$ cat src/rtl/y86_pipe_ctrl_gen.sv
// y86_pipe_ctrl_gen: Y86-64 five-stage pipeline controller.
// It decodes the load/use, ret, mispredict and exception hazards, handles a
// variable-latency data-memory handshake with a watchdog, keeps sticky
// HALTED/TIMEOUT states and counts cycles, stalls and mispredicts.
// Ports:
//   clk, rst                    clock; asynchronous active-high reset
//   D_icode, d_srcA, d_srcB     decode-stage icode and source registers
//   E_icode, E_dstM, e_cnd      execute-stage icode, load destination and branch condition
//   M_icode, m_stat, W_stat     memory-stage icode/status and writeback status
//   dmem_ack / dmem_req         data-memory completion in, access request out
//   *_stall, *_bubble           controls for the F/D/E/M/W stage registers
//   ctrl_state                  0 RUN, 1 MEMWAIT, 2 HALTED, 3 TIMEOUT
//   cyc_cnt, stall_cnt, mispred_cnt  saturating performance counters
module y86_pipe_ctrl_gen #(
  parameter int CNT_W   = 32,
  parameter int TIMEOUT = 16,
  parameter int TO_W    = 5
) (
  input  logic             clk,
  input  logic             rst,
  input  logic [3:0]       D_icode,
  input  logic [3:0]       d_srcA,
  input  logic [3:0]       d_srcB,
  input  logic [3:0]       E_icode,
  input  logic [3:0]       E_dstM,
  input  logic             e_cnd,
  input  logic [3:0]       M_icode,
  input  logic [2:0]       m_stat,
  input  logic [2:0]       W_stat,
  input  logic             dmem_ack,
  output logic             dmem_req,
  output logic             F_stall,
  output logic             D_stall,
  output logic             D_bubble,
  output logic             E_stall,
  output logic             E_bubble,
  output logic             M_stall,
  output logic             M_bubble,
  output logic             W_bubble,
  output logic             W_stall,
  output logic [1:0]       ctrl_state,
  output logic [CNT_W-1:0] cyc_cnt,
  output logic [CNT_W-1:0] stall_cnt,
  output logic [CNT_W-1:0] mispred_cnt
);

  typedef enum logic [1:0] {
    ST_RUN     = 2'd0,
    ST_MEMWAIT = 2'd1,
    ST_HALTED  = 2'd2,
    ST_TMO     = 2'd3
  } state_t;

  localparam logic [3:0] RNONE   = 4'hF;
  localparam logic [2:0] STAT_AOK = 3'd1;

  state_t            state, stateNext;
  logic [TO_W-1:0]   waitCnt, waitNext;

  logic memOp, active, loadUse, retPend, mispred, excM, excW;
  logic runMemStall, holdMem;

  assign ctrl_state = state;

  always_comb begin
    memOp   = (M_icode == 4'h4) || (M_icode == 4'h5) || (M_icode == 4'h8) ||
              (M_icode == 4'h9) || (M_icode == 4'hA) || (M_icode == 4'hB);
    active  = (state == ST_RUN) || (state == ST_MEMWAIT);
    dmem_req = !rst && active && memOp && (m_stat == STAT_AOK);

    loadUse = ((E_icode == 4'h5) || (E_icode == 4'hB)) && (E_dstM != RNONE) &&
              ((E_dstM == d_srcA) || (E_dstM == d_srcB));
    retPend = (D_icode == 4'h9) || (E_icode == 4'h9) || (M_icode == 4'h9);
    mispred = (E_icode == 4'h7) && !e_cnd;
    excM    = (m_stat == 3'd2) || (m_stat == 3'd3) || (m_stat == 3'd4);
    excW    = (W_stat == 3'd2) || (W_stat == 3'd3) || (W_stat == 3'd4);

    // A writeback exception wins over starting a memory wait: the pipe is
    // about to halt, so there is no point freezing it for the access.
    runMemStall = (state == ST_RUN) && dmem_req && !dmem_ack && !excW;
    holdMem     = runMemStall || ((state == ST_MEMWAIT) && !dmem_ack);

    F_stall  = 1'b0;
    D_stall  = 1'b0;
    D_bubble = 1'b0;
    E_stall  = 1'b0;
    E_bubble = 1'b0;
    M_stall  = 1'b0;
    M_bubble = 1'b0;
    W_bubble = 1'b0;
    W_stall  = 1'b0;

    if (!rst) begin
      if ((state == ST_HALTED) || (state == ST_TMO)) begin
        F_stall = 1'b1;
        D_stall = 1'b1;
        E_stall = 1'b1;
        M_stall = 1'b1;
        W_stall = 1'b1;
      end else if (holdMem) begin
        // Freeze F..M around the outstanding access; drain W with a bubble.
        F_stall  = 1'b1;
        D_stall  = 1'b1;
        E_stall  = 1'b1;
        M_stall  = 1'b1;
        W_bubble = 1'b1;
      end else begin
        F_stall  = loadUse | retPend;
        D_stall  = loadUse;
        D_bubble = mispred | (retPend & !loadUse);
        E_bubble = mispred | loadUse;
        M_bubble = excM | excW;
        W_stall  = excW;
      end
    end

    stateNext = state;
    waitNext  = '0;
    case (state)
      ST_RUN: begin
        if (excW)             stateNext = ST_HALTED;
        else if (runMemStall) stateNext = ST_MEMWAIT;
      end
      ST_MEMWAIT: begin
        if (dmem_ack)                              stateNext = ST_RUN;
        else if (waitCnt == TO_W'(TIMEOUT - 1))    stateNext = ST_TMO;
        else                                       waitNext  = waitCnt + TO_W'(1);
      end
      default: stateNext = state;
    endcase
  end

  always_ff @(posedge clk or posedge rst) begin
    if (rst) begin
      state   <= ST_RUN;
      waitCnt <= '0;
    end else begin
      state   <= stateNext;
      waitCnt <= waitNext;
    end
  end

  // Counters stick at all-ones rather than wrapping.
  always_ff @(posedge clk or posedge rst) begin
    if (rst) begin
      cyc_cnt     <= '0;
      stall_cnt   <= '0;
      mispred_cnt <= '0;
    end else begin
      if (active && (cyc_cnt != '1))
        cyc_cnt <= cyc_cnt + CNT_W'(1);
      if (active && F_stall && (stall_cnt != '1))
        stall_cnt <= stall_cnt + CNT_W'(1);
      if ((state == ST_RUN) && mispred && !runMemStall && (mispred_cnt != '1))
        mispred_cnt <= mispred_cnt + CNT_W'(1);
    end
  end

endmodule

$ cat config.mk
export PLATFORM = asap7
export DESIGN_NAME = y86_pipe_ctrl_gen
export DESIGN_NICKNAME = d
export VERILOG_FILES = /design/src/rtl/y86_pipe_ctrl_gen.sv
export SDC_FILE = /design/constraint.sdc
export NUM_CORES = 1
export LEC_CHECK = 0
export ABC_CLOCK_PERIOD_IN_PS = 510
export BUFFER_PORTS_ARGS = -buffer_cell BUFx3_ASAP7_75t_R
export CORE_MARGIN = 1
export CORE_UTILIZATION = 56
export CORNER = BC
export CTS_CLUSTER_SIZE = 8
export DETAILED_ROUTE_END_ITERATION = 12
export PLACE_DENSITY = 0.83
export SYNTH_ARGS = -nofsm -noshare
export SYNTH_HDL_FRONTEND = slang
export SYNTH_SLANG_ARGS = --single-unit
$ cat constraint.sdc
# times in ps, capacitances in fF
create_clock -name clk -period 510 [get_ports clk]
set_clock_uncertainty 15 [all_clocks]
set_input_delay 51 -clock clk [delete_from_list [all_inputs] [get_ports clk]]
set_output_delay 51 -clock clk [all_outputs]
set_load 2 [all_outputs]
**Word-level counts from Yosys, hierarchy flattened**

Index checks and enable logic that the tools add are counted.

- Register bits after elaboration: 103
- Word-level logic and storage cells: 116

- Add/sub/neg operators: 4
- Equal/unequal tests: 30
- Mux-type cells: 31
- Bitwise operators: 5
- Reduce and logical (&&, ||, !) cells: 41

Operator list:

| kind | number |
|---|---|
| $add A32 B1 Y32 const B | 3 |
| $ne A32 B32 Y1 const B | 3 |
| $eq A4 B4 Y1 const B | 7 |
| $mux W1 | 23 |
| $eq A4 B3 Y1 const B | 4 |
| $logic_and A1 B1 Y1 | 16 |
| $logic_or A1 B1 Y1 | 16 |
| $mux W5 | 3 |
| $eq A3 B2 Y1 const B | 4 |
| $eq A4 B4 Y1 | 2 |
| $mux W2 | 4 |
| $eq A3 B3 Y1 const B | 2 |
| $logic_not A1 Y1 | 6 |
| $add A5 B1 Y5 const B | 1 |
| $eq A5 B4 Y1 const B | 1 |
| $eq A2 B2 Y1 const B | 2 |
| $ne A4 B4 Y1 const B | 1 |
| $or A1 B1 Y1 | 4 |
| $pmux W2 S2 | 1 |
| $eq A3 B1 Y1 const B | 1 |
| $ne A3 B2 Y1 const B | 1 |
| $ne A3 B3 Y1 const B | 1 |
| $reduce_and A3 Y1 | 1 |
| $eq A2 B1 Y1 const B | 1 |
| 3 further kinds | 3 |

**Logic depth before layout (Yosys ltp)**

- Depth after elaboration: 17
- Depth in mapped cells: 9
- Mapped depth without buffers: 7

**Worst setup path after synthesis**

No wires, ideal clock.

- Path kind: input-to-reg
- Start point: in rst
- End point: reg stall_cnt[29]
- Library setup time: 14.7 ps
- Arrival time: 428.1 ps
- Setup slack: 52.2 ps
- Stages on the path: 7
- Path through: BUFx2 -> INVx1 -> NAND2x1 -> OR3x1 -> OR4x1 -> OR3x1 -> XNOR2x2

- Word-level cells in the longest chain between the ends: 13

Ends and longest elaborated chain:

| item | line | source |
|---|---|---|
| start, declared | 20 | `input logic rst,` |
| $logic_not A1 Y1 (no source line) | - |  |
| $logic_and A1 B1 Y1 (3 in series) | 69 | `dmem_req = !rst && active && memOp && (m_stat == STAT_AOK);` |
| $logic_and A1 B1 Y1 (3 in series) | 80 | `runMemStall = (state == ST_RUN) && dmem_req && !dmem_ack && !excW;` |
| $logic_or A1 B1 Y1 | 81 | `holdMem = runMemStall \|\| ((state == ST_MEMWAIT) && !dmem_ack);` |
| $mux W1 | 100 | `end else if (holdMem) begin` |
| $mux W1 | 94 | `if ((state == ST_HALTED) \|\| (state == ST_TMO)) begin` |
| $mux W1 (*) | 93 | `if (!rst) begin` |
| $logic_and A1 B1 Y1 (*) (2 in series) | 152 | `if (active && F_stall && (stall_cnt != '1))` |
| end signal, assigned | 153 | `stall_cnt <= stall_cnt + CNT_W'(1);` |
| end, declared | 43 | `output logic [CNT_W-1:0] stall_cnt,` |

Every way passes the cells marked *; elsewhere a longest branch is shown, timed or not.
A chain may end at the register's enable or synchronous reset.

**Final worst setup path**

- Start point: reg stall_cnt[2]
- End point: reg stall_cnt[21]

- Word-level cells in the longest chain between the ends: 2
- Elaborated cells on any way between the ends: 3

Ends and longest elaborated chain:

| item |
|---|
| parallel branches: the longest is 2 deep, another holds $add A32 B1 Y32 |

Several ways; the timed one is not identified.

==> impl_metrics.csv <==
group,metric,value,unit
routing,wl_m3,793,um
yosys,synthCells,541,
setup_path,reg2reg_setup_slack,155,ps
cells_and_area,multi_input_area,36.3,um^2
yosys,yosysWarnings,1,
clock_network,post_cts_resized,0,
routing,wl_m4,192,um
placement,dp_hpwl,1.27,mm
setup_path,cp_data_arrival_time,377,ps
yosys,seq_area_frac_synth,47.9,%
power_and_ir_drop,switching_share,34.5,%
floorplan,start_util,57.2,%
clock_network,cts_setup_buffers,0,
power_and_ir_drop,netSwitchingPower,133,uW
clock_network,postCtsHoldBufs,0,
clock_network,clockRootBuffer,"BUFx4",
placement,post-place-ws,168,ps
routing,routedLengthm2,509,um
power_and_ir_drop,clockPowerShare,44.7,%
yosys,ys_seq_elements,103,
setup_path,crit_type,"reg2reg",
power_and_ir_drop,irDropWorstVdd,1500,uV
sta,layout_min_cycle_time,355,ps
setup_path,start_kind,"register",
clock_network,insertion_delay,51,ps
status,status,"finished clean",
grt,grt_remaining_overflow,0,
min_path,hold_path_end,"ctrl_state[0]",
setup_path,crit_required,532,ps
sta,tightest_slew,112,ps
cells_and_area,layout-drive-gt1-share,35.8,%
yosys,ys_types,32,
yosys,synth_area_leader_cell,"DFFASRHQNx1",
power_and_ir_drop,pwr-share-seq,46.0,%
power_and_ir_drop,power.share.combinational,9.3,%
placement,gp_congestion,0.558,
sta,relSlewSlack,64.8,%
floorplan,die_area,198,um^2
cells_and_area,n_fill_cell,725,
yosys,yosysMostFrequentCell,"INVx1",
power_and_ir_drop,p_int,253,uW
power_and_ir_drop,p_leak,0.0572,uW
sta,rsz0062_at_grt,"no",
sta,hold_violations,0,
setup_path,crit_fanout,26,
placement,portBuffers,141,
clock_network,cts_tree,"built",
floorplan,coreArea,142,um^2
job,max-cap-violations,0,
setup_path,r2r_start,"stall_cnt[2]",
floorplan,die_width,14.1,um
routing,postRouteAntennaNets,0,
floorplan,num_rows,44,
grt,grt_pass1_wl,2.57,mm
setup_path,timing.rr.end,"stall_cnt[21]",
routing,via_per_inst,6.53,
grt,grt_max_degree,43,
grt,grt_pass1_vias,5491,
sta,fmax,2820,MHz
sta,tns,0,ps
sta,finalCritPeriodShare,69.6,%
clock_network,clock_path_buffers,2,
yosys,synth-async-reset-ratio,100,%
yosys,synth_common_cells,"INVx1, DFFASRHQNx1, XNOR2x2, OR4x1, OR3x1",
min_path,hp-class,"in2reg",
yosys,synth_area,81.5,um^2
min_path,holdCritStartpoint,"dmem_ack",
cells_and_area,area_delta_synth_final,25.7,%
cells_and_area,layout.area.seq,39.0,um^2
sta,drv_slew,0,
routing,firstDrtPassIters,3,
cells_and_area,antennaDiodeCount,0,
routing,detail_route.wl_per_cell,1.79,um
clock_network,numCtsBuffers,9,
routing,drt_iter0_markers,142,
clock_network,clock_sinks,103,
setup_path,ff2ff_path_depth,7,
clock_network,cts.htree.levels,3,
routing,wirelength,1.58,mm
floorplan,die_y,14.1,um
yosys,yosys.area.top_type_share,47.9,%
cells_and_area,nets,822,
sta,setup_viol,0,
yosys,synth.area.top_cells,"DFFASRHQNx1, XNOR2x2, INVx1",
clock_network,clk_pin_slew,23,ps
grt,grtUsageTotal,10.0,%
routing,vias,5756,
yosys,avgSynthCellArea,0.151,um^2
floorplan,ios,142,
sta,worst_slack,155,ps
power_and_ir_drop,power_density,3770,nW/um^2
setup_path,end_kind,"register",
min_path,min_path_cells,3,
routing,drc_errors,0,
yosys,synthFlopType,"DFFASRHQNx1",
==> cells in the final DEF (no fill, tap or decap), types with 3 or more instances in the layout <==
master	netlist	routed
OR5x1	16	16
XNOR2x2	60	60
OR4x1	48	48
XOR2x2	9	9
XNOR2x1	13	13
NAND2x1	7	7
INVx1	119	118
NOR2x1	6	6
AOI21x1	5	5
OA211x2	7	7
BUFx3	2	143
OR2x2	17	17
AND2x2	21	21
AND3x1	7	7
DFFASRHQNx1	103	103
TIEHIx1	1	103
BUFx4	0	9
OA21x2	3	3
AO21x1	9	9
OAI21x1	20	20
OR3x1	47	47
==> final cells by class <==
class                           count  share of cell area, %
Sequential cell                   103                   38.1
Clock buffer                       10                   1.07
Timing Repair Buffer              143                   12.2
Tap cell                           88                   2.51
Multi-Input combinational cell    308                   35.5
Clock inverter                      6                  0.997
Tie cell                          103                   4.40
Inverter                          120                   5.16
==> flip-flops by register name (all words and copies together) (netlist names) <==
name         count
stall_cnt       32
mispred_cnt     32
waitCnt          5
ctrl_state       2
cyc_cnt         32
==> cells by family after synthesis <==
| family | after synthesis | share of synthesized area, % |
|---|---|---|
| AND/OR/NAND/NOR | 179 | 21.6 |
| AO/OA/AOI/OAI | 47 | 6.68 |
| flip-flops | 103 | 47.9 |
| other | 1 | 0.0537 |
| XOR/XNOR | 82 | 16.4 |
| buffers and inverters | 129 | 7.39 |
==> power groups by stage <==
stage	logic (uW)	clock network [uW]	registers [uW]
6_report	35.7	173	178
5_1_grt	37.7	183	178
4_1_cts	35.4	174	178
3_5_place_dp	35.3	0	184
3_3_place_gp	35.0	0	184
2_1_floorplan	22.8	0	185
==> worst max path at each step <==
stage / startpoint / cells past startpoint / endpoint / slack (ps)
3_5_place_dp: stall_cnt[2] / 7 / stall_cnt[11] / 168
5_1_grt: ctrl_state[1] / 7 / F_stall / 149
2_1_floorplan: rst / 7 / stall_cnt[29] / 52
3_3_place_gp: stall_cnt[2] / 7 / stall_cnt[11] / 172
4_1_cts: ctrl_state[1] / 7 / F_stall / 162
6_report: stall_cnt[2] / 7 / stall_cnt[21] / 155
==> per-layer routing <==
metal / share of wire [%] / vias to the layer above / track usage, %
M1: - / 2138 / -
M2: 32 / 3097 / 21.2
M3: 50 / 426 / 20.1
M4: 12 / 95 / 3.82
M5: 5.4 / 0 / 4.22
M6: 0 / 0 / 0
M7: 0 / - / 0
==> through the flow <==
stage                     hold WS (ps)  area (um^2)  util [%]  cells  total power (uW)
final                             6.59          102      71.9    881               386
after global routing              4.09          102      71.9    881               398
after CTS                         3.74          102      71.9    881               387
after detailed placement          25.9          100      70.4    865               219
after global placement            24.3          100      70.4    865               219
after floorplan                   22.8         85.9         -    643               207
==> worst max-delay path, cell delays in order (launching register included) <==
cell	delay, ps
DFFASRHQNx1	56
OR5x1	45
OR4x2	55
OR3x2	38
NOR3x2	16
AO211x2	49
OR5x1	32
XNOR2x2	21
No activity file was read; power rests on OpenSTA's default activity.
